This run uses the IHP SG13G2 PDK with a modified .lib file. The gates' delay, capacitance and power values were changed, so the results differ from those of the original IHP SG13G2. The other PDK files (.lef, .gds, wire RC) are unchanged.

==> src/rtl/ad9850_sweep_ctrl.sv <==
// ad9850_sweep_ctrl
//   Upstream stage of the AD9850 driver. Converts a frequency in Hz into the
//   32-bit AD9850 tuning word with a sequential shift-add multiplier, runs
//   single-tone or stepped sweeps, hands each tuning word and phase word to
//   the driver over an update_req / upd_done handshake, and holds each step
//   for a programmable dwell time.
//
// Ports
//   sys_clk     system clock
//   rst_n       asynchronous active-low reset
//   start       1-cycle pulse, latches the sweep set-up and begins (IDLE only)
//   stop        1-cycle pulse, aborts the sweep
//   loop_en     1 = restart from f_start after f_stop, 0 = finish
//   f_start     first frequency, Hz (27 bits)
//   f_stop      last frequency, Hz, inclusive (27 bits)
//   f_step      step in Hz, 0 = single tone (27 bits)
//   dwell_us    hold time per step in microseconds (0 behaves as one cycle)
//   phase_in    AD9850 phase word
//   upd_done    driver set-done level; its rising edge acknowledges a transfer
//   ftw         tuning word to the driver
//   phase_word  latched phase word to the driver
//   update_req  1-cycle transfer request
//   busy        high in every state except IDLE
//   sweep_done  1-cycle pulse when a non-looping sweep ends
//   ack_err     sticky handshake-timeout flag, cleared by the next accepted start
module ad9850_sweep_ctrl #(
  parameter int CLK_PER_US  = 50,
  parameter int K_FTW       = 2251800,
  parameter int FRAC        = 16,
  parameter int F_MAX       = 62500000,
  parameter int ACK_TIMEOUT = 4096
) (
  input  logic        sys_clk,
  input  logic        rst_n,
  input  logic        start,
  input  logic        stop,
  input  logic        loop_en,
  input  logic [26:0] f_start,
  input  logic [26:0] f_stop,
  input  logic [26:0] f_step,
  input  logic [15:0] dwell_us,
  input  logic [4:0]  phase_in,
  input  logic        upd_done,
  output logic [31:0] ftw,
  output logic [4:0]  phase_word,
  output logic        update_req,
  output logic        busy,
  output logic        sweep_done,
  output logic        ack_err
);

  typedef enum logic [2:0] {
    S_IDLE,
    S_CALC,
    S_SEND,
    S_WAIT_ACK,
    S_DWELL,
    S_STEP,
    S_DONE
  } state_t;

  localparam int                CALC_BITS = 27;
  localparam int                US_W      = (CLK_PER_US > 1) ? $clog2(CLK_PER_US) : 1;
  localparam logic [US_W-1:0]   US_LAST   = US_W'(CLK_PER_US - 1);
  localparam logic [15:0]       ACK_LAST  = 16'(ACK_TIMEOUT - 1);
  localparam logic [26:0]       F_MAX_W   = 27'(F_MAX);
  localparam logic [49:0]       K_EXT     = 50'(K_FTW);
  localparam logic [49:0]       HALF_LSB  = 50'(1) << (FRAC - 1);

  state_t      state, state_nxt;

  // Sweep set-up captured at start; the input pins are free afterwards.
  logic [26:0] f_start_r, f_stop_r, f_step_r;
  logic [15:0] dwell_r;
  logic [4:0]  phase_r;
  logic        loop_r;

  logic [26:0] cur_f;
  logic [26:0] mplier;
  logic [49:0] mcand;
  logic [49:0] prod;
  logic [4:0]  bit_idx;

  logic        upd_q;
  logic        stop_pend;
  logic [15:0] timer;      // WAIT_ACK cycle count, or elapsed microseconds in DWELL
  logic [US_W-1:0] us_cnt;

  logic [27:0] nxt_f;
  logic        wrap;
  logic        upd_rise;
  logic        calc_last;
  logic        dwell_last;
  logic [26:0] next_cur;
  logic [49:0] rounded;

  function automatic logic [26:0] clamp_f(input logic [26:0] f);
    return (f > F_MAX_W) ? F_MAX_W : f;
  endfunction

  // Step arithmetic is one bit wider so cur_f + f_step cannot wrap around.
  assign nxt_f      = {1'b0, cur_f} + {1'b0, f_step_r};
  assign wrap       = (nxt_f > {1'b0, f_stop_r}) || (f_start_r > f_stop_r);
  assign upd_rise   = upd_done & ~upd_q;
  assign calc_last  = (bit_idx == 5'(CALC_BITS));
  assign dwell_last = (dwell_r == 16'd0) ||
                      ((us_cnt == US_LAST) && (timer == dwell_r - 16'd1));
  assign next_cur   = (state == S_IDLE) ? f_start : (wrap ? f_start_r : nxt_f[26:0]);
  assign rounded    = prod + HALF_LSB;

  // NOTE: sequential state uses non-blocking assignments so every register
  // samples the pre-edge values, regardless of statement order.
  always_ff @(posedge sys_clk or negedge rst_n) begin
    if (!rst_n) state <= S_IDLE;
    else        state <= state_nxt;
  end

  // NOTE: every output of this block is given a default before the case, so
  // no path leaves a signal unassigned and no latch is inferred.
  always_comb begin
    state_nxt  = state;
    update_req = 1'b0;
    busy       = (state != S_IDLE);
    sweep_done = 1'b0;
    unique case (state)
      S_IDLE: begin
        // stop wins over a simultaneous start
        if (start && !stop) state_nxt = S_CALC;
      end
      S_CALC: begin
        if (stop)           state_nxt = S_IDLE;
        else if (calc_last) state_nxt = S_SEND;
      end
      S_SEND: begin
        update_req = 1'b1;
        state_nxt  = S_WAIT_ACK;
      end
      S_WAIT_ACK: begin
        if (upd_rise) begin
          if (stop_pend || stop)       state_nxt = S_IDLE;
          else if (f_step_r == 27'd0)  state_nxt = S_DONE;
          else                         state_nxt = S_DWELL;
        end else if (timer == ACK_LAST) begin
          state_nxt = S_IDLE;
        end
      end
      S_DWELL: begin
        if (stop)            state_nxt = S_IDLE;
        else if (dwell_last) state_nxt = S_STEP;
      end
      S_STEP: begin
        if (stop)                 state_nxt = S_IDLE;
        else if (wrap && !loop_r) state_nxt = S_DONE;
        else                      state_nxt = S_CALC;
      end
      S_DONE: begin
        sweep_done = 1'b1;
        state_nxt  = S_IDLE;
      end
      default: state_nxt = S_IDLE;
    endcase
  end

  always_ff @(posedge sys_clk or negedge rst_n) begin
    if (!rst_n) begin
      f_start_r  <= '0;
      f_stop_r   <= '0;
      f_step_r   <= '0;
      dwell_r    <= '0;
      phase_r    <= '0;
      loop_r     <= 1'b0;
      cur_f      <= '0;
      mplier     <= '0;
      mcand      <= '0;
      prod       <= '0;
      bit_idx    <= '0;
      upd_q      <= 1'b0;
      stop_pend  <= 1'b0;
      timer      <= '0;
      us_cnt     <= '0;
      ftw        <= '0;
      phase_word <= '0;
      ack_err    <= 1'b0;
    end else begin
      upd_q <= upd_done;

      if (state == S_IDLE && state_nxt == S_CALC) begin
        f_start_r <= f_start;
        f_stop_r  <= f_stop;
        f_step_r  <= f_step;
        dwell_r   <= dwell_us;
        phase_r   <= phase_in;
        loop_r    <= loop_en;
        ack_err   <= 1'b0;
        stop_pend <= 1'b0;
      end

      // Every entry into CALC restarts the multiplier on the (clamped) new frequency.
      if (state_nxt == S_CALC && state != S_CALC) begin
        cur_f   <= next_cur;
        mplier  <= clamp_f(next_cur);
        mcand   <= K_EXT;
        prod    <= '0;
        bit_idx <= '0;
      end

      unique case (state)
        S_CALC: begin
          if (!calc_last) begin
            if (mplier[0]) prod <= prod + mcand;
            mplier  <= mplier >> 1;
            mcand   <= mcand << 1;
            bit_idx <= bit_idx + 5'd1;
          end else begin
            ftw        <= rounded[FRAC +: 32];
            phase_word <= phase_r;
          end
        end
        S_SEND: begin
          timer <= '0;
          if (stop) stop_pend <= 1'b1;
        end
        S_WAIT_ACK: begin
          if (stop) stop_pend <= 1'b1;
          if (upd_rise) begin
            timer  <= '0;
            us_cnt <= '0;
          end else begin
            timer <= timer + 16'd1;
            if (timer == ACK_LAST) ack_err <= 1'b1;
          end
        end
        S_DWELL: begin
          if (us_cnt == US_LAST) begin
            us_cnt <= '0;
            timer  <= timer + 16'd1;
          end else begin
            us_cnt <= us_cnt + 1'b1;
          end
        end
        default: ;
      endcase
    end
  end

endmodule
==> config.mk <==
export PLATFORM = ihp-sg13g2
export DESIGN_NAME = ad9850_sweep_ctrl
export DESIGN_NICKNAME = d
export VERILOG_FILES = /design/src/rtl/ad9850_sweep_ctrl.sv
export SDC_FILE = /design/constraint.sdc
export NUM_CORES = 1
export LEC_CHECK = 0
export BUFFER_PORTS_ARGS = -buffer_cell sg13g2_buf_4
export CAP_MARGIN = 25
export CELL_PAD_IN_SITES_DETAIL_PLACEMENT = 1
export CELL_PAD_IN_SITES_GLOBAL_PLACEMENT = 1
export CORE_UTILIZATION = 49
export CTS_CLUSTER_SIZE = 8
export DETAILED_ROUTE_END_ITERATION = 10
export LIB_FILES = /design/modified/sg13g2_stdcell_typ_1p20V_25C.lib
export PLACE_DENSITY = 0.82
export SLEW_MARGIN = 20
export SYNTH_ARGS = -nofsm -noshare
export SYNTH_HDL_FRONTEND = slang
export SYNTH_SLANG_ARGS = --single-unit
==> constraint.sdc <==
create_clock -name sys_clk -period 7.8 [get_ports sys_clk]
set_input_delay 2.34 -clock sys_clk [delete_from_list [all_inputs] [get_ports sys_clk]]
set_output_delay 2.34 -clock sys_clk [all_outputs]
set_load 0.01 [all_outputs]
==> ihp-sg13g2_excerpts/config.mk <==
# Some lines of ihp-sg13g2/config.mk
# A value set with ?= is a default, which the design's own settings replace.
export DONT_USE_CELLS += \
sg13g2_lgcp_1 \
sg13g2_sighold \
sg13g2_slgcp_1 \
sg13g2_dfrbp_2
export CORE_MARGIN ?= 17.5
export PLACE_DENSITY ?= 0.65
export MIN_ROUTING_LAYER    ?= Metal2
export MAX_ROUTING_LAYER    ?= Metal5
==> ihp-sg13g2_excerpts/tech.lef <==
# Some lines of ihp-sg13g2/lef/sg13g2_tech.lef
LAYER Metal2
  TYPE ROUTING ;
  DIRECTION VERTICAL ;
  PITCH 0.48 ;
  WIDTH 0.20 ;
END Metal2
LAYER Metal3
  TYPE ROUTING ;
  DIRECTION HORIZONTAL ;
  PITCH 0.42 ;
  WIDTH 0.20 ;
END Metal3
LAYER Metal4
  TYPE ROUTING ;
  DIRECTION VERTICAL ;
  PITCH 0.48 ;
  WIDTH 0.20 ;
END Metal4
LAYER Metal5
  TYPE ROUTING ;
  DIRECTION HORIZONTAL ;
  PITCH 0.42 ;
  WIDTH 0.20 ;
END Metal5
# Some lines of ihp-sg13g2/lef/sg13g2_stdcell.lef
SITE CoreSite
  CLASS CORE ;
  SIZE 0.48 BY 3.78 ;
END CoreSite
==> ihp-sg13g2_excerpts/setRC.tcl <==
# Some lines of ihp-sg13g2/setRC.tcl
# kohm/um and pF/um, for estimates until the routed wires are extracted.
set_layer_rc -layer Metal2 -resistance 2.53519E-03 -capacitance 1.69121E-04
set_layer_rc -layer Metal3 -resistance 1.54329E-03 -capacitance 1.82832E-04
set_layer_rc -layer Metal4 -resistance 6.31424E-04 -capacitance 1.66454E-04
set_layer_rc -layer Metal5 -resistance 6.84051E-04 -capacitance 8.57431E-05
set_wire_rc -signal -resistance 2.07259E-03 -capacitance 1.73072E-04
set_wire_rc -clock -resistance 2.48603E-03 -capacitance 1.44812E-04
==> ihp-sg13g2_excerpts/modified/cells.lib <==
/* modified .lib (not the original values) */
/* Excerpt of the modified library that the flow read. Cells: for some kinds of gate, the type with
   the most instances after synthesis (run 1). It also covers part of the worst setup path after
   synthesis (run 1). Some of that path's arcs have their delay table, with only the index points
   near the path's slews and loads. Where several tables fit an arc's edges, the slowest sets its
   delay; tables that set no delay on this path are left out. Further tables are examples, with
   their first few index points only. Everything else is left out. */
/* /design/modified/sg13g2_stdcell_typ_1p20V_25C.lib (modified) */
library (sg13g2_stdcell_typ_1p20V_25C) {
  delay_model : table_lookup;
  capacitive_load_unit (1,pf);
  leakage_power_unit : "1pW";
  time_unit : "1ns";
  voltage_unit : "1V";
  nom_voltage : 1.2;
  power_lut_template (POWER_7x7ds1) {
    variable_1 : input_transition_time;
    variable_2 : total_output_net_capacitance;
  }
  lu_table_template (TIMING_DELAY_7x7ds1) {
    variable_1 : input_net_transition;
    variable_2 : total_output_net_capacitance;
  }
  power_lut_template (passive_POWER_7x1ds1) {
    variable_1 : input_transition_time;
  }
  cell (sg13g2_a21oi_1) {
    area : 9.072;
    cell_leakage_power : 170.571;
    pin (Y) {
      direction : "output";
      function : "!((A1*A2)+B1)";
    }
    pin (A1) {
      direction : "input";
      capacitance : 0.00250155;
    }
    pin (A2) {
      direction : "input";
      capacitance : 0.00253108;
    }
    pin (B1) {
      direction : "input";
      capacitance : 0.00238898;
    }
  }
  cell (sg13g2_a221oi_1) {
    area : 14.5152;
    pin (Y) {
      direction : "output";
      function : "!((A1*A2)+(B1*B2)+C1)";
      timing () {
        related_pin : "B2";
        timing_sense : negative_unate;
        timing_type : combinational;
        when : "(A1 * !A2 * B1 * !C1)";
        cell_rise (TIMING_DELAY_7x7ds1) {
          index_1 ("0.0186, 0.0966");
          index_2 ("0.001, 0.0234");
          values ( \
            "0.195352, 0.558558", \
            "0.248006, 0.614414" \
          );
        }
      }
    }
    pin (A1) {
      direction : "input";
      capacitance : 0.00246224;
    }
    pin (A2) {
      direction : "input";
      capacitance : 0.00249205;
    }
    pin (B1) {
      direction : "input";
      capacitance : 0.00242736;
    }
    pin (B2) {
      direction : "input";
      capacitance : 0.00250709;
    }
    pin (C1) {
      direction : "input";
      capacitance : 0.0023704;
    }
  }
  cell (sg13g2_and2_1) {
    area : 9.072;
    cell_leakage_power : 202.287;
    pin (X) {
      direction : "output";
      function : "(A*B)";
      timing () {
        related_pin : "A";
        timing_sense : positive_unate;
        timing_type : combinational;
        cell_rise (TIMING_DELAY_7x7ds1) {
          index_1 ("0.0186, 0.0966, 0.174");
          index_2 ("0.001, 0.0234, 0.039");
          values ( \
            "0.0901646, 0.183712, 0.243148", \
            "0.133943, 0.228813, 0.288146", \
            "0.162671, 0.258665, 0.318305" \
          );
        }
      }
    }
    pin (A) {
      direction : "input";
      capacitance : 0.00170352;
    }
    pin (B) {
      direction : "input";
      capacitance : 0.0016992;
    }
  }
  cell (sg13g2_buf_1) {
    area : 7.2576;
    cell_leakage_power : 138.999;
    pin (X) {
      direction : "output";
      function : "A";
      internal_power () {
        related_pin : "A";
        rise_power (POWER_7x7ds1) {
          index_1 ("0.0186, 0.0966, 0.174");
          index_2 ("0.001, 0.0234, 0.039");
          values ( \
            "0.00531441, 0.00569571, 0.00568592", \
            "0.00506204, 0.00537457, 0.005446", \
            "0.00509737, 0.00532664, 0.00533466" \
          );
        }
      }
    }
    pin (A) {
      direction : "input";
      capacitance : 0.00165227;
    }
  }
  cell (sg13g2_buf_16) {
    area : 45.36;
    pin (X) {
      direction : "output";
      function : "A";
      timing () {
        related_pin : "A";
        timing_sense : positive_unate;
        timing_type : combinational;
        cell_fall (TIMING_DELAY_7x7ds1) {
          index_1 ("0.0186, 0.0966");
          index_2 ("0.001, 0.3744");
          values ( \
            "0.0864784, 0.177497", \
            "0.137215, 0.230007" \
          );
        }
      }
    }
    pin (A) {
      direction : "input";
      capacitance : 0.0124464;
    }
  }
  cell (sg13g2_dfrbpq_1) {
    area : 48.9888;
    cell_leakage_power : 561.568;
    pin (Q) {
      direction : "output";
      function : "IQ";
      timing () {
        related_pin : "CLK";
        timing_sense : non_unate;
        timing_type : rising_edge;
        cell_fall (TIMING_DELAY_7x7ds1) {
          index_1 ("0.0186, 0.0966, 0.174");
          index_2 ("0.001, 0.0234");
          values ( \
            "0.228342, 0.309495", \
            "0.284003, 0.365342", \
            "0.321422, 0.402718" \
          );
        }
      }
    }
    pin (CLK) {
      direction : "input";
      capacitance : 0.00204956;
      internal_power () {
        rise_power (passive_POWER_7x1ds1) {
          index_1 ("0.0186, 0.0966");
          values ( \
            "0.00640714, 0.00618309" \
          );
        }
      }
    }
    pin (D) {
      direction : "input";
      capacitance : 0.00105052;
    }
    pin (RESET_B) {
      direction : "input";
      capacitance : 0.00376413;
    }
    ff (IQ,IQN) {
      clear : "RESET_B'";
      clocked_on : "CLK";
      next_state : "D";
    }
  }
  cell (sg13g2_inv_1) {
    area : 5.4432;
    cell_leakage_power : 120.966;
    pin (Y) {
      direction : "output";
      function : "!(A)";
      timing () {
        related_pin : "A";
        timing_sense : negative_unate;
        timing_type : combinational;
        cell_rise (TIMING_DELAY_7x7ds1) {
          index_1 ("0.0186, 0.0966, 0.174");
          index_2 ("0.001, 0.0234");
          values ( \
            "0.0250889, 0.103574", \
            "0.0485967, 0.155402", \
            "0.0603403, 0.196457" \
          );
        }
      }
    }
    pin (A) {
      direction : "input";
      capacitance : 0.0025807;
    }
  }
  cell (sg13g2_mux2_1) {
    area : 18.144;
    cell_leakage_power : 288.217;
    pin (X) {
      direction : "output";
      function : "(!S*A0)+(S*A1)";
      timing () {
        related_pin : "S";
        timing_sense : negative_unate;
        timing_type : combinational;
        when : "(A0 * !A1)";
        cell_fall (TIMING_DELAY_7x7ds1) {
          index_1 ("0.0186, 0.0966, 0.174");
          index_2 ("0.001, 0.0234");
          values ( \
            "0.234246, 0.345916", \
            "0.290666, 0.402215", \
            "0.32662, 0.437969" \
          );
        }
      }
    }
    pin (A0) {
      direction : "input";
      capacitance : 0.00205761;
    }
    pin (A1) {
      direction : "input";
      capacitance : 0.00213461;
    }
    pin (S) {
      direction : "input";
      capacitance : 0.00373723;
    }
  }
  cell (sg13g2_nand2_1) {
    area : 7.2576;
    cell_leakage_power : 183.615;
    pin (Y) {
      direction : "output";
      function : "!(A*B)";
    }
    pin (A) {
      direction : "input";
      capacitance : 0.0023376;
    }
    pin (B) {
      direction : "input";
      capacitance : 0.00241228;
    }
  }
  cell (sg13g2_nand2b_1) {
    area : 9.072;
    pin (Y) {
      direction : "output";
      function : "!(!A_N*B)";
      timing () {
        related_pin : "A_N";
        timing_sense : positive_unate;
        timing_type : combinational;
        cell_fall (TIMING_DELAY_7x7ds1) {
          index_1 ("0.0186, 0.0966");
          index_2 ("0.001, 0.0234");
          values ( \
            "0.097108, 0.245963", \
            "0.14703, 0.296805" \
          );
        }
      }
    }
    pin (A_N) {
      direction : "input";
      capacitance : 0.00181617;
    }
    pin (B) {
      direction : "input";
      capacitance : 0.00245055;
    }
  }
  cell (sg13g2_nor2_1) {
    area : 7.2576;
    cell_leakage_power : 121.898;
    pin (Y) {
      direction : "output";
      function : "!(A+B)";
      timing () {
        related_pin : "A";
        timing_sense : negative_unate;
        timing_type : combinational;
        cell_rise (TIMING_DELAY_7x7ds1) {
          index_1 ("0.0186, 0.0966, 0.174");
          index_2 ("0.001, 0.0234, 0.039");
          values ( \
            "0.0528544, 0.217875, 0.330997", \
            "0.0826694, 0.25709, 0.370592", \
            "0.0988697, 0.291307, 0.406257" \
          );
        }
      }
    }
    pin (A) {
      direction : "input";
      capacitance : 0.00215888;
    }
    pin (B) {
      direction : "input";
      capacitance : 0.00207253;
    }
  }
  cell (sg13g2_o21ai_1) {
    area : 9.072;
    cell_leakage_power : 220.354;
    pin (Y) {
      direction : "output";
      function : "!((A1+A2)*B1)";
      timing () {
        related_pin : "A1";
        timing_sense : negative_unate;
        timing_type : combinational;
        cell_rise (TIMING_DELAY_7x7ds1) {
          index_1 ("0.174, 0.3294");
          index_2 ("0.001, 0.0234");
          values ( \
            "0.179937, 0.448349", \
            "0.221484, 0.528543" \
          );
        }
      }
      internal_power () {
        related_pin : "B1";
        rise_power (POWER_7x7ds1) {
          index_1 ("0.0186, 0.0966, 0.174");
          index_2 ("0.001, 0.0234, 0.039");
          values ( \
            "0.000845809, 0.0011023, 0.00109849", \
            "0.000769212, 0.00098442, 0.00100388", \
            "0.000843266, 0.000912174, 0.000980274" \
          );
        }
      }
    }
    pin (A1) {
      direction : "input";
      capacitance : 0.00232637;
    }
    pin (A2) {
      direction : "input";
      capacitance : 0.00230501;
    }
    pin (B1) {
      direction : "input";
      capacitance : 0.00221464;
    }
  }
  cell (sg13g2_or2_1) {
    area : 9.072;
    cell_leakage_power : 203.364;
    pin (X) {
      direction : "output";
      function : "(A+B)";
      timing () {
        related_pin : "A";
        timing_sense : positive_unate;
        timing_type : combinational;
        cell_rise (TIMING_DELAY_7x7ds1) {
          index_1 ("0.0186, 0.0966, 0.174");
          index_2 ("0.001, 0.0234");
          values ( \
            "0.112733, 0.244682", \
            "0.187061, 0.320056", \
            "0.234994, 0.369728" \
          );
        }
      }
    }
    pin (A) {
      direction : "input";
      capacitance : 0.00224656;
    }
    pin (B) {
      direction : "input";
      capacitance : 0.00209038;
    }
  }
  cell (sg13g2_xnor2_1) {
    area : 14.5152;
    cell_leakage_power : 206.453;
    pin (Y) {
      direction : "output";
      function : "!(A^B)";
      timing () {
        related_pin : "A";
        timing_sense : non_unate;
        timing_type : combinational;
        cell_rise (TIMING_DELAY_7x7ds1) {
          index_1 ("0.0186, 0.0966");
          index_2 ("0.001, 0.0234, 0.039");
          values ( \
            "0.0636434, 0.218106, 0.323326", \
            "0.0958672, 0.255742, 0.361388" \
          );
        }
      }
    }
    pin (A) {
      direction : "input";
      capacitance : 0.00444121;
    }
    pin (B) {
      direction : "input";
      capacitance : 0.00401976;
    }
  }
}
(results with the modified .lib)
# [After elaboration in Yosys (flattened, before gate mapping)]
# Cells that the tools add are included.
[word_totals] ff_bits=327 latch_bits=0 mem_bits_rw=0 mem_bits_ro=0 inputBits=108 mem_count=0
[classes] addsub=7 mul=0 div_mod_pow=0 magnitude_cmp=3 n_eq_ne=14 shift=0 muxes=43 bitwise_logic=2 reduce_logical=20
[op_table] cell="two-way mux 50 bit" n=7
[op_table] cell="two-way mux 27 bit" n=6
[op_table] cell="adder 50 bit" n=1
[op_table] cell="adder 48 x 16 -> 48 bit (second input constant)" n=1
[op_table] cell="one-hot mux 16 bit (3 select lines)" n=1
[op_table] cell="two-way mux 16 bit" n=2
[op_table] cell="two-way mux 3 bit" n=10
[op_table] cell="adder 27 x 27 -> 28 bit" n=1
[op_table] cell="greater-than comparator 28 x 27 -> 1 bit" n=1
[op_table] cell="greater-than comparator 27 x 26 -> 1 bit (second input constant)" n=1
[op_table] cell="greater-than comparator 27 bit" n=1
[op_table] cell="zero test 27 bit" n=1
[op_table] cell="one-hot mux 3 bit (6 select lines)" n=1
[op_table] cell="adder 16 x 1 -> 16 bit (second input constant)" n=1
[op_table] cell="equality test 16 x 12 -> 1 bit (second input constant)" n=1
[op_table] cell="equality test 16 bit" n=1
[op_table] cell="zero test 16 bit" n=1
[op_table] cell="subtractor 16 x 1 -> 16 bit (second input constant)" n=1
[op_table] cell="two-way mux 5 bit" n=3
[op_table] cell="two-way mux 6 bit" n=2
[op_table] cell="one-hot mux 6 bit (2 select lines)" n=1
[op_table] cell="equality test 3 bit (second input constant)" n=3
[op_table] cell="two-way mux 1 bit" n=9
[op_table] cell="adder 6 x 1 -> 6 bit (second input constant)" n=1
[op_table] cell="other kinds (18)" n=31

# [Longest topological paths before layout]
# Gate-level depths: netlist (run 1).
[logic_depth] ltp_word=13 ltp_mapped=30 depth_no_buf=19

# [Least setup slack after synthesis (run 1)]
# No wires, ideal clock.
[synth_path] path_kind="register to register" from="reg cur_f[0]" to="reg mplier[13]" t_arrival_ns=5.201 t_required_ns=7.561 setup_slack_ns=2.361 path_stages_with_launch=26 path_buffers=6 synth_period_minus_slack_ns=5.439 cell_sequence="dfrbpq_1 buf_4 a21o_1 a21oi_2 a21o_1 buf_2 mux2_1 buf_1 nand2b_1 a221oi_1 a221oi_1 o21ai_1 nand4_1 a221oi_1 a221oi_1 o21ai_1 buf_8 mux2_1 a221oi_1 nand4_1 o21ai_1 a21o_2 nand3_1 buf_4 buf_16 a221oi_1"
[synth_via] elab_chain_cells=12
[synth_rtl] element="from (decl)" line="78" text="logic [26:0] cur_f;"
[synth_rtl] element="from (signal assigned)" line="200" text="cur_f <= next_cur;"
[synth_rtl] element="adder 27 x 27 -> 28 bit (*)" line="102" text="assign nxt_f = {1'b0, cur_f} + {1'b0, f_step_r};"
[synth_rtl] element="branches (longest 8 deep; another with greater-than comparator 28 x 27 -> 1 bit)"
[synth_rtl] element="two-way mux 27 bit (*)" line="199" text="if (state_nxt == S_CALC && state != S_CALC) begin"
[synth_rtl] element="two-way mux 27 bit" line="209" text="if (!calc_last) begin"
[synth_rtl] element="two-way mux 27 bit (*)" line="207" text="unique case (state)"
[synth_rtl] element="to (signal assigned)" line="201" text="mplier <= clamp_f(next_cur);"
[synth_rtl] element="to (signal assigned)" line="211" text="mplier <= mplier >> 1;"
[synth_rtl] element="to (decl)" line="79" text="logic [26:0] mplier;"
# Mark *: on every way between the ends.
# A chain may end at the register's enable or synchronous reset.

# [Worst setup path after layout (run 1)]
[layout_path] from="reg f_step_r[0]" to="reg mplier[5]"
[layout_via] elab_chain_cells=12
[layout_rtl] element="from (decl)" line="73" text="logic [26:0] f_start_r, f_stop_r, f_step_r;"
[layout_rtl] element="from (signal assigned)" line="190" text="f_step_r <= f_step;"
[layout_rtl] element="branches (longest 9 deep; another with adder 27 x 27 -> 28 bit)"
[layout_rtl] element="two-way mux 27 bit (*)" line="199"
[layout_rtl] element="two-way mux 27 bit" line="209"
[layout_rtl] element="two-way mux 27 bit (*)" line="207"
# Marked as above.

# [The excerpt's cells in the synthesized netlist (run 1)]
[synth_cell_usage] cell_type="buf_1" n=351 area_um2=2547.4
[synth_cell_usage] cell_type="dfrbpq_1" n=323 area_um2=15823.4
[synth_cell_usage] cell_type="o21ai_1" n=302 area_um2=2739.7
[synth_cell_usage] cell_type="nor2_1" n=242 area_um2=1756.3
[synth_cell_usage] cell_type="nand2_1" n=214 area_um2=1553.1
[synth_cell_usage] cell_type="a21oi_1" n=171 area_um2=1551.3
[synth_cell_usage] cell_type="inv_1" n=163 area_um2=887.2
[synth_cell_usage] cell_type="mux2_1" n=112 area_um2=2032.1
[synth_cell_usage] cell_type="xnor2_1" n=110 area_um2=1596.7
[synth_cell_usage] cell_type="a221oi_1" n=57 area_um2=827.4
[synth_cell_usage] cell_type="nand2b_1" n=53 area_um2=480.8
[synth_cell_usage] cell_type="and2_1" n=51 area_um2=462.7
[synth_cell_usage] cell_type="or2_1" n=38 area_um2=344.7
[synth_cell_usage] cell_type="buf_16" n=2 area_um2=90.7
[synth_cell_usage] cell_type="types not in the excerpt (20)" n=654 area_um2=7305.9
[synth_cell_usage] cell_type="total" n=2843 area_um2=39999.6

# [Cell delays on the worst setup path before layout (run 1)]
# No wires, ideal clock.
[synth_path_start] path_kind="register to register" launch_clk_at_ns=0.0000
[synth_arcs] cell_type="dfrbpq_1" pins="CLK -> Q" edges="rise -> fall" input_slew_ns=0.0000 load_pF=0.0026 cell_delay_ns=0.2208
[synth_arcs] cell_type="buf_4" pins="A -> X" edges="fall -> fall" input_slew_ns=0.0282 load_pF=0.0145 cell_delay_ns=0.1047
[synth_arcs] cell_type="a21o_1" pins="A2 -> X" edges="fall -> fall" input_slew_ns=0.0363 load_pF=0.0050 cell_delay_ns=0.2168
[synth_arcs] cell_type="a21oi_2" pins="A2 -> Y" edges="fall -> rise" input_slew_ns=0.0608 load_pF=0.0142 cell_delay_ns=0.1924
[synth_arcs] cell_type="a21o_1" pins="A1 -> X" edges="rise -> rise" input_slew_ns=0.1583 load_pF=0.0019 cell_delay_ns=0.2547
[synth_arcs] cell_type="buf_2" pins="A -> X" edges="rise -> rise" input_slew_ns=0.0511 load_pF=0.0176 cell_delay_ns=0.1333
[synth_arcs] cell_type="mux2_1" pins="S -> X" edges="rise -> fall" input_slew_ns=0.0662 load_pF=0.0016 cell_delay_ns=0.2718
[synth_arcs] cell_type="buf_1" pins="A -> X" edges="fall -> fall" input_slew_ns=0.0546 load_pF=0.0080 cell_delay_ns=0.1167
[synth_arcs] cell_type="nand2b_1" pins="A_N -> Y" edges="fall -> fall" input_slew_ns=0.0488 load_pF=0.0071 cell_delay_ns=0.1568
[synth_arcs] cell_type="a221oi_1" pins="B1 -> Y" edges="fall -> rise" input_slew_ns=0.0901 load_pF=0.0026 cell_delay_ns=0.2440
[synth_arcs] cell_type="a221oi_1" pins="B2 -> Y" edges="rise -> fall" input_slew_ns=0.2002 load_pF=0.0022 cell_delay_ns=0.2030
[synth_arcs] cell_type="o21ai_1" pins="A2 -> Y" edges="fall -> rise" input_slew_ns=0.1463 load_pF=0.0025 cell_delay_ns=0.1786
[synth_arcs] cell_type="[2 not listed]"
[synth_arcs] cell_type="a221oi_1" pins="A2 -> Y" edges="rise -> fall" input_slew_ns=0.1959 load_pF=0.0022 cell_delay_ns=0.2243
[synth_arcs] cell_type="o21ai_1" pins="A2 -> Y" edges="fall -> rise" input_slew_ns=0.1500 load_pF=0.0064 cell_delay_ns=0.2271
[synth_arcs] cell_type="buf_8" pins="A -> X" edges="rise -> rise" input_slew_ns=0.1839 load_pF=0.0302 cell_delay_ns=0.1815
[synth_arcs] cell_type="mux2_1" pins="S -> X" edges="rise -> fall" input_slew_ns=0.0493 load_pF=0.0023 cell_delay_ns=0.2629
[synth_arcs] cell_type="a221oi_1" pins="C1 -> Y" edges="fall -> rise" input_slew_ns=0.0575 load_pF=0.0071 cell_delay_ns=0.2203
[synth_arcs] cell_type="nand4_1" pins="A -> Y" edges="rise -> fall" input_slew_ns=0.2876 load_pF=0.0043 cell_delay_ns=0.2388
[synth_arcs] cell_type="o21ai_1" pins="A1 -> Y" edges="fall -> rise" input_slew_ns=0.1946 load_pF=0.0050 cell_delay_ns=0.2342
[synth_arcs] cell_type="a21o_2" pins="A2 -> X" edges="rise -> rise" input_slew_ns=0.1615 load_pF=0.0065 cell_delay_ns=0.2822
[synth_arcs] cell_type="nand3_1" pins="A -> Y" edges="rise -> fall" input_slew_ns=0.0630 load_pF=0.0026 cell_delay_ns=0.1063
[synth_arcs] cell_type="buf_4" pins="A -> X" edges="fall -> fall" input_slew_ns=0.0840 load_pF=0.0147 cell_delay_ns=0.1417
[synth_arcs] cell_type="buf_16" pins="A -> X" edges="fall -> fall" input_slew_ns=0.0390 load_pF=0.0244 cell_delay_ns=0.1055
[synth_arcs] cell_type="a221oi_1" pins="B2 -> Y" edges="fall -> rise" input_slew_ns=0.0291 load_pF=0.0010 cell_delay_ns=0.2032
[synth_capture] t_arrival_ns=5.2008 t_required_ns=7.5615 setup_slack_ns=2.3606

(results with the modified .lib)
==> results of run 1 <==
critical path, delay by kind of cell (launching register included):
kind	cells	cell delay (ns)
compound gates	13	4.07
buf+inv	3	0.87
flops	1	0.34
mux	2	0.79
simple gates	4	0.97
state kept, by name, summed over array words and instances, names as in the netlist:
signal      count
stop_pend       1
ack_err         1
mplier         27
phase_word      5
phase_r         5
timer          16
dwell_r        16
loop_r          1
us_cnt          6
bit_idx         5
upd_q           1
mcand          48
f_step_r       27
ftw            32
state           3
f_stop_r       27
prod           48
cur_f          27
f_start_r      27
cell type report:
cell class | instances | area [sq um]
Sequential cell | 323 | 15820
Fill cell | 5500 | 37660
Multi-Input combinational cell | 1939 | 19940
Clock inverter | 1 | 10.89
Inverter | 163 | 887.2
Clock buffer | 57 | 2586
Timing Repair Buffer | 391 | 3928
metal layers:
metal / vias up / wire length (um) / share of wire, %
Metal4: 8 / 4169 / 4.6
Metal3: 568 / 38270 / 42
Metal1: 9849 / - / -
Metal2: 9446 / 48220 / 53
Metal5: - / 40 / 0.044
power by group:
| part | total, mW | switching [mW] | internal (mW) |
|---|---|---|---|
| Sequential | 2.22 | 0.441 | 1.78 |
| Clock | 1.42 | 0.429 | 0.983 |
| Combinational | 2.82 | 1.81 | 1.01 |
| Total | 6.46 | 2.68 | 3.77 |
cells by family after synthesis:
kind of cell              Yosys count  share of synthesized area, %
AOI/OAI and AO/OA                 675                         17.13
DFF                               323                         39.56
buffers and inverters             581                         10.64
and+or+nand+nor                   975                         21.17
xor gates and xnor gates          177                         6.423
muxes                             112                         5.080
per-stage QoR:
stage	power, mW	util (%)	hold slack [ns]
3_5_place_dp	4.880	49.89	0.3892
6_report	6.459	53.41	0.4028
4_1_cts	6.331	53.10	0.4047
2_1_floorplan	4.077	-	0.3687
5_1_grt	6.913	53.41	0.4128
3_3_place_gp	4.703	49.89	0.3867
Yosys cell counts:
library cell    n
buf_2          46
buf_1         351
a21oi_2         7
nand2_1       214
and3_1         32
xnor2_1       110
xor2_1         67
or3_1          17
or4_1           2
nand4_1        33
inv_1         163
nand3b_1       11
nor4_1         50
mux2_1        112
nor2b_1        22
and2_1         51
buf_4          15
nor3_1         91
dfrbpq_1      323
a21o_1         71
buf_8           4
a21o_2          1
buf_16          2
and4_1         10
a221oi_1       57
or2_1          38
nand3_1       106
o21ai_1       302
nand2b_1       53
nor2_1        242
nor2_2          2
a21oi_1       171
a22oi_1        66
nor4_2          1
path summary, 6_finish.rpt:
kind / to / slack, ns / cells after the start
setup reg to reg: mplier[5] / 0.44 / 22
hold / removal: mplier[26] / 0.40 / 1
setup / recovery: mplier[5] / 0.44 / 22
hold reg to reg: mplier[26] / 0.40 / 1
min in group asynchronous: state[1] / 2.49 / 2
max in group asynchronous: mplier[1] / 3.74 / 7
placed cells by master, fill, tap and decap left out, drive strengths merged, types with 53 or more instances in the layout:
cell type / count
a21o: 72
a21oi: 178
a221oi: 57
a22oi: 66
buf: 448
dfrbpq: 323
inv: 164
mux2: 112
nand2: 214
nand2b: 53
nand3: 106
nor2: 244
nor3: 91
o21ai: 302
xnor2: 110
xor2: 67
repair_timing:
item,4_1_cts,5_1_grt
setup buffers,0,31
endpoints found under the setup margin,2,29
pin swaps,0,10
gates resized for setup,1,2
==> results.py, run 1 <==
metrics = {
    "outcome": {
        "status": "completed",
    },
    "floorplanning": {
        "die_w_um": 320.7,
        "tapCellCount": 0,
        "num_rows": 75,
        "initial_core_util_pct": 49.49,
        "die_area_sq_um": 102900,
        "io_pins": 149,
        "core-area_sq_um": 80830,
        "dieHeight_um": 320.7,
    },
    "critical_path": {
        "arrival_ns": 7.44,
        "critPathCaptureType": "flop",
        "path_cells": "a21o_1, a21oi_2, a21o_2, mux2_1, nand2b_1, a221oi_1, a221oi_1, o21ai_1, nand4_1, a221oi_1, a221oi_1, o21ai_1, buf_1, buf_1, mux2_1, a221oi_1, o21ai_1, a221oi_1, nand2b_1, nand3_1, buf_1, a221oi_1",
        "required_ns": 7.88,
        "path_class": "flop to flop",
        "critPathSlowestCell": "a221oi_1",
        "r2r_start": "f_step_r[0]",
        "critPathMaxFanout": 8,
        "critPathLaunchType": "flop",
        "critPathMaxStageDelay_ns": 0.48,
        "cpMostUsedCell": "a221oi_1",
        "crit_start": "f_step_r[0]",
    },
    "power_and_ir_drop": {
        "vdd_drop_max_mv": 3.844,
        "p_leak_nw": 3729,
        "p_per_area_nw_per_um2": 149.6,
    },
    "sta": {
        "fmax_mhz": 135.8,
        "finalSetupTns_ns": 0,
        "setup_ws_ns": 0.4386,
        "drv_fanout": 0,
        "drv_slew": 0,
        "finalSetupViolations": 0,
        "tightest_slew_ns": 0.6415,
        "layout_min_cycle_time_ns": 7.361,
        "relSlewSlack_pct": 74.42,
        "hold_viol_final": 0,
        "period_share_pct": 94.38,
        "clock_skew_ns": 0.01782,
    },
    "yosys": {
        "syn-num-nets": 2951,
        "syn_inst": 2843,
        "yosysWarnings": 1,
        "avgSynthCellArea_sq_um": 14.07,
        "synth_top_area_share_pct": 39.56,
        "syn_area_sq_um": 40000,
        "synth-seq-cells": 323,
        "synth-seq-area-share_pct": 39.56,
        "synth_largest_area_cell": "dfrbpq_1",
        "ys_types": 34,
        "synth.area.top_cells": "dfrbpq_1 (40%), o21ai_1 (6.8%), buf_1 (6.4%)",
    },
    "layout": {
        "antenna_cells": 0,
        "fin_nets": 2976,
        "postLayoutCellArea_sq_um": 43170,
        "area_growth_syn_to_layout_pct": 7.924,
        "drive_gt1_share_pct": 7.968,
        "fin_cells": 2874,
    },
    "routing": {
        "ant_nets": 0,
        "drt_wl_total_um": 90710,
        "first_pass_iters": 5,
        "routedWlPerCell_um": 31.56,
        "drc": 0,
        "vias_per_cell": 6.914,
        "drt_iter0_markers": 1249,
        "vias": 19870,
    },
    "clocking": {
        "clock_latency_ns": 0.38,
        "cts_buffers": 50,
        "cts_sinks": 323,
        "clk_pin_slew_ns": 0.03,
        "clockRootBuffer": "buf_16",
        "cts_tree": "built",
        "clock_path_buffers": 3,
        "cts_max_level": 3,
        "cts_hold_buf": 0,
    },
    "placed_design": {
        "place.gp.congestion": 0.5503,
        "place_inst": 2785,
        "portBuffers": 148,
        "dp_hpwl_um": 71630,
        "placed_area_sq_um": 40320,
        "pre_cts_ws_ns": 0.06304,
    },
    "min_path": {
        "min_path_type": "flop to flop",
        "min_from": "mplier[26]",
    },
    "global_routing": {
        "grt_pass1_vias": 20010,
        "grt_max_degree": 9,
        "grt_pass1_wl_um": 140300,
        "use_metal3_pct": 17.09,
        "metal4_usage_pct": 0.5886,
        "grt.total_usage_pct": 11.30,
        "overflow": 0,
        "antenna_found_initial": 0,
        "busiest_layer": "Metal2",
        "gr-usage-metal2_pct": 28.71,
    },
    "run": {
        "cap_violations": 0,
    },
}
Note: power is estimated with default switching activity, not from simulation.
==> inputs of run 2 (changes only) <==
- RECOVER_POWER: not set -> 50
(results with the modified .lib)
==> results.py, run 2 (same netlist as run 1, synthesis figures left out) <==
metrics = {
    "clocking": {
        "clk_pin_slew_ns": 0.03,
        "cts_buffers": 50,
        "clockRootBuffer": "buf_16",
        "cts_tree": "built",
        "cts_hold_buf": 0,
        "cts_sinks": 323,
        "clock_latency_ns": 0.38,
        "cts_max_level": 3,
        "clock_path_buffers": 3,
    },
    "global_routing": {
        "antenna_found_initial": 0,
        "grt_pass1_wl_um": 140300,
        "grt_max_degree": 9,
        "overflow": 0,
        "grt_pass1_vias": 20010,
        "grt.total_usage_pct": 11.30,
    },
    "min_path": {
        "min_path_type": "flop to flop",
        "hold_depth": 1,
    },
    "routing": {
        "vias": 19900,
        "vias_per_cell": 6.924,
        "first_pass_iters": 5,
        "ant_nets": 0,
        "drt_iter0_markers": 1165,
        "drc": 0,
        "drt_wl_total_um": 90690,
        "routedWlPerCell_um": 31.55,
    },
    "sta": {
        "clock_skew_ns": 0.01880,
        "period_share_pct": 94.69,
        "relSlewSlack_pct": 75.57,
        "hold_viol_final": 0,
        "drv_slew": 0,
        "drv_fanout": 0,
        "finalSetupViolations": 0,
        "layout_min_cycle_time_ns": 7.386,
        "tightest_slew_ns": 0.6124,
        "finalSetupTns_ns": 0,
        "fmax_mhz": 135.4,
        "setup_ws_ns": 0.4143,
    },
    "power_and_ir_drop": {
        "p_leak_nw": 3731,
        "vdd_drop_max_mv": 3.861,
        "clockPowerShare_pct": 22.0,
        "p_sw_share_pct": 41.63,
        "intPower_mw": 3.754,
        "switching_power_mw": 2.680,
        "p_per_area_nw_per_um2": 149.5,
        "power_frac_comb_pct": 43.5,
        "seqPwrFrac_pct": 34.5,
    },
    "run": {
        "cap_violations": 0,
    },
    "outcome": {
        "status": "completed",
    },
    "floorplanning": {
        "die_area_sq_um": 102900,
        "initial_core_util_pct": 49.49,
        "tapCellCount": 0,
        "io_pins": 149,
        "num_rows": 75,
        "die_w_um": 320.7,
        "core-area_sq_um": 80830,
        "dieHeight_um": 320.7,
    },
    "placed_design": {
        "pre_cts_ws_ns": 0.06304,
        "dp_hpwl_um": 71630,
        "portBuffers": 148,
        "placed_area_sq_um": 40320,
        "place.gp.congestion": 0.5503,
    },
    "critical_path": {
        "critPathLaunchType": "flop",
        "path_buf_inv": 4,
        "path_delay_family": "compound AO/OA/AOI/OAI gates",
        "critPathSlowestCell": "or4_1",
        "path_class": "flop to flop",
        "reg2reg_depth": 23,
        "path_cells": "a21o_1, a21oi_2, a21o_2, nor4_1, o21ai_1, buf_1, and4_1, or4_1, o21ai_1, and3_1, a221oi_1, a221oi_1, o21ai_1, buf_1, nand2_1, buf_1, a21o_1, nand4_1, o21ai_1, a21o_2, nand3_1, buf_1, a221oi_1",
        "arrival_ns": 7.47,
        "required_ns": 7.88,
        "critPathMaxFanout": 7,
        "cp.depth": 23,
        "critPathMaxStageDelay_ns": 0.47,
        "critPathCaptureType": "flop",
    },
    "layout": {
        "drive_gt1_share_pct": 6.541,
        "utilization_pct": 53.27,
        "antenna_cells": 0,
        "top_regs": "mcand x48, prod x48, ftw x32",
        "area_growth_syn_to_layout_pct": 7.634,
        "postLayoutCellArea_sq_um": 43060,
        "final_common_cell": "dfrbpq_1",
        "mostFrequentLayoutCells": "dfrbpq_1 (323), o21ai_1 (302), buf_1 (250)",
        "fin_nets": 2976,
    },
}
[run 2: layout make-up]
cell class | count | area [sq um]
clock buffer | 57 | 2586
clock inverter | 1 | 10.89
fill | 5508 | 37780
inverter | 163 | 887.2
multi-input combinational | 1939 | 19940
sequential | 323 | 15820
timing repair buffer | 391 | 3812
[run 2: metrics by stage]
step	hold slack (ns)	power [mW]	cells
after floorplan	0.3687	4.077	2843
after global placement	0.3867	4.703	2785
after detailed placement	0.3892	4.880	2785
after CTS	0.4047	6.331	2843
after global routing	0.4128	6.894	2874
final	0.4028	6.438	2874
[run 2: layer usage]
metal,GRT usage [%],up-vias,routed length (um)
Metal1,-,9850,-
Metal2,28.71,9485,47870
Metal3,17.09,554,38340
Metal4,0.5886,10,4428
Metal5,0,-,54
[run 2: power groups by stage]
stage / sequential, mW / combinational, mW / clock (mW)
final: 2.22 / 2.80 / 1.42
after global routing: 2.29 / 3.12 / 1.49
after CTS: 2.22 / 2.69 / 1.43
after detailed placement: 2.23 / 2.65 / 0
after global placement: 2.19 / 2.51 / 0
after floorplan: 1.87 / 2.21 / 0
[run 2: worst register-to-register path, delay by kind of cell (launching register included)]
| family | cells | stage delay (ns) |
|---|---|---|
| DFF | 1 | 0.37 |
| buffers and inverters | 4 | 0.94 |
| AOI/OAI and AO/OA | 12 | 3.69 |
| and+or+nand+nor | 7 | 2.10 |
[run 2: timing repair]
item | CTS | global route
pin swaps | 0 | 10
setup buffers | 0 | 31
gates resized for setup | 1 | 2
setup endpoints to repair | 2 | 29
[run 2: final timing paths]
path,start,to,slack [ns]
max,f_step_r[0],mplier[5],0.41
min,mplier[26],mplier[26],0.40
max reg2reg,f_step_r[0],mplier[5],0.41
min reg2reg,mplier[26],mplier[26],0.40
max in group asynchronous,rst_n,mplier[1],3.58
min in group asynchronous,rst_n,state[1],2.66
==> inputs of run 3 (changes only) <==
- RECOVER_POWER: 50 -> 100
(results with the modified .lib)
==> results.py, run 3 (same netlist as run 1, synthesis figures left out) <==
metrics = {
    "outcome": {
        "status": "completed",
    },
    "layout": {
        "antenna_cells": 0,
        "fin_nets": 2976,
        "seqCellArea_sq_um": 15820,
        "final_common_cell": "dfrbpq_1",
        "nFillCells": 5511,
        "mostFrequentLayoutCells": "dfrbpq_1 (323), o21ai_1 (302), buf_1 (252)",
        "multi_input_area_sq_um": 19930,
        "drive_gt1_share_pct": 6.333,
        "top_regs": "mcand x48, prod x48, ftw x32",
        "area_growth_syn_to_layout_pct": 7.584,
    },
    "critical_path": {
        "path_class": "flop to flop",
        "required_ns": 7.88,
        "reg2reg_depth": 22,
        "path_buf_inv": 3,
        "cpMostUsedCell": "a221oi_1",
        "critPathCaptureType": "flop",
        "rrSetupSlack_ns": 0.42,
        "arrival_ns": 7.46,
        "cp.depth": 22,
        "critPathLaunchType": "flop",
        "critPathSlowestCell": "a221oi_1",
        "critPathMaxFanout": 8,
        "critPathMaxStageDelay_ns": 0.49,
        "path_delay_family": "compound AO/OA/AOI/OAI gates",
        "path_cells": "a21o_1, a21oi_2, a21o_2, mux2_1, nand2b_1, a221oi_1, a221oi_1, o21ai_1, nand4_1, a221oi_1, a221oi_1, o21ai_1, buf_1, buf_1, mux2_1, a221oi_1, o21ai_1, a221oi_1, nand2b_1, nand3_1, buf_1, a221oi_1",
    },
    "floorplanning": {
        "initial_core_util_pct": 49.49,
        "die_w_um": 320.7,
        "num_rows": 75,
        "io_pins": 149,
        "tapCellCount": 0,
        "die_area_sq_um": 102900,
        "core-area_sq_um": 80830,
        "dieHeight_um": 320.7,
    },
    "global_routing": {
        "overflow": 0,
        "antenna_found_initial": 0,
        "grt_pass1_wl_um": 140300,
        "grt_pass1_vias": 20010,
        "grt.total_usage_pct": 11.30,
        "grt_max_degree": 9,
    },
    "sta": {
        "clock_skew_ns": 0.01806,
        "setup_ws_ns": 0.4213,
        "fmax_mhz": 135.5,
        "layout_min_cycle_time_ns": 7.379,
        "relSlewSlack_pct": 75.07,
        "tightest_slew_ns": 0.6252,
        "drv_fanout": 0,
        "finalSetupViolations": 0,
        "period_share_pct": 94.60,
        "drv_slew": 0,
        "hold_viol_final": 0,
    },
    "power_and_ir_drop": {
        "vdd_drop_max_mv": 3.839,
        "p_leak_nw": 3732,
        "p_per_area_nw_per_um2": 149.6,
        "p_total_mw": 6.439,
    },
    "placed_design": {
        "place.gp.congestion": 0.5503,
        "portBuffers": 148,
        "pre_cts_ws_ns": 0.06304,
        "dp_hpwl_um": 71630,
    },
    "clocking": {
        "clockRootBuffer": "buf_16",
        "cts_tree": "built",
        "cts_max_level": 3,
        "cts_buffers": 50,
        "cts_hold_buf": 0,
        "cts_sinks": 323,
        "clock_latency_ns": 0.38,
        "clk_pin_slew_ns": 0.03,
        "clock_path_buffers": 3,
    },
    "min_path": {
        "hold_depth": 1,
        "min_path_type": "flop to flop",
    },
    "routing": {
        "drt_iter0_markers": 1164,
        "vias_per_cell": 6.919,
        "drc": 0,
        "first_pass_iters": 5,
        "drt_wl_total_um": 90700,
        "routedWlPerCell_um": 31.56,
        "vias": 19890,
        "ant_nets": 0,
    },
    "run": {
        "cap_violations": 0,
    },
}
run 3: cell count changes in the layout (fill, tap and decap cells not counted):
cell / previous run / this run
buf_2: 9 / 8
a21oi_1: 169 / 171
buf_4: 107 / 104
a21oi_2: 9 / 7
dlygate4sd2_1: 25 / 27
buf_1: 250 / 252
run 3: timing repair:
item	in CTS	in global routing
setup buffers	0	31
pin swaps	0	10
resized for setup	1	2
setup endpoints to repair	2	29
run 3: through the flow:
stage	instance area, sq um	cells	util [%]	TNS (ns)	hold slack, ns
6_report	43040	2874	53.24	0	0.4028
5_1_grt	43040	2874	53.24	-0.01269	0.4128
4_1_cts	42930	2843	53.10	0	0.4047
3_5_place_dp	40320	2785	49.89	0	0.3892
3_3_place_gp	40320	2785	49.89	0	0.3867
2_1_floorplan	40000	2843	-	0	0.3687
run 3: worst register-to-register path, stage delays in order, from the launching register on:
cell	delay, ns
dfrbpq_1	0.34
a21o_1	0.29
a21oi_2	0.29
a21o_2	0.43
mux2_1	0.43
nand2b_1	0.24
a221oi_1	0.29
a221oi_1	0.25
o21ai_1	0.23
nand4_1	0.31
a221oi_1	0.49
a221oi_1	0.33
o21ai_1	0.30
buf_1	0.29
buf_1	0.31
mux2_1	0.37
a221oi_1	0.32
o21ai_1	0.21
a221oi_1	0.32
nand2b_1	0.21
nand3_1	0.21
buf_1	0.27
a221oi_1	0.35
run 3: power by group:
group | switching (mW) | internal (mW)
logic | 1.81 | 0.990
registers | 0.438 | 1.78
clock network | 0.430 | 0.983
total | 2.68 | 3.75
run 3: final timing paths:
kind                              from         end
setup / recovery           f_step_r[0]   mplier[5]
hold / removal              mplier[26]  mplier[26]
setup reg to reg           f_step_r[0]   mplier[5]
hold reg to reg             mplier[26]  mplier[26]
max in group asynchronous        rst_n   mplier[1]
min in group asynchronous        rst_n    state[1]
run 3: final cells by class:
class                           count  area share [%]
Clock buffer                       57           6.008
Timing Repair Buffer              391           8.837
Multi-Input combinational cell   1939           46.30
Clock inverter                      1         0.02530
Sequential cell                   323           36.77
Inverter                          163           2.062
run 3: metal layers:
metal	vias to the layer above	GRT usage, %	routed length, um
Metal1	9841	-	-
Metal2	9485	28.71	48220
Metal3	554	17.09	38390
Metal4	6	0.5886	4061
Metal5	-	0	24
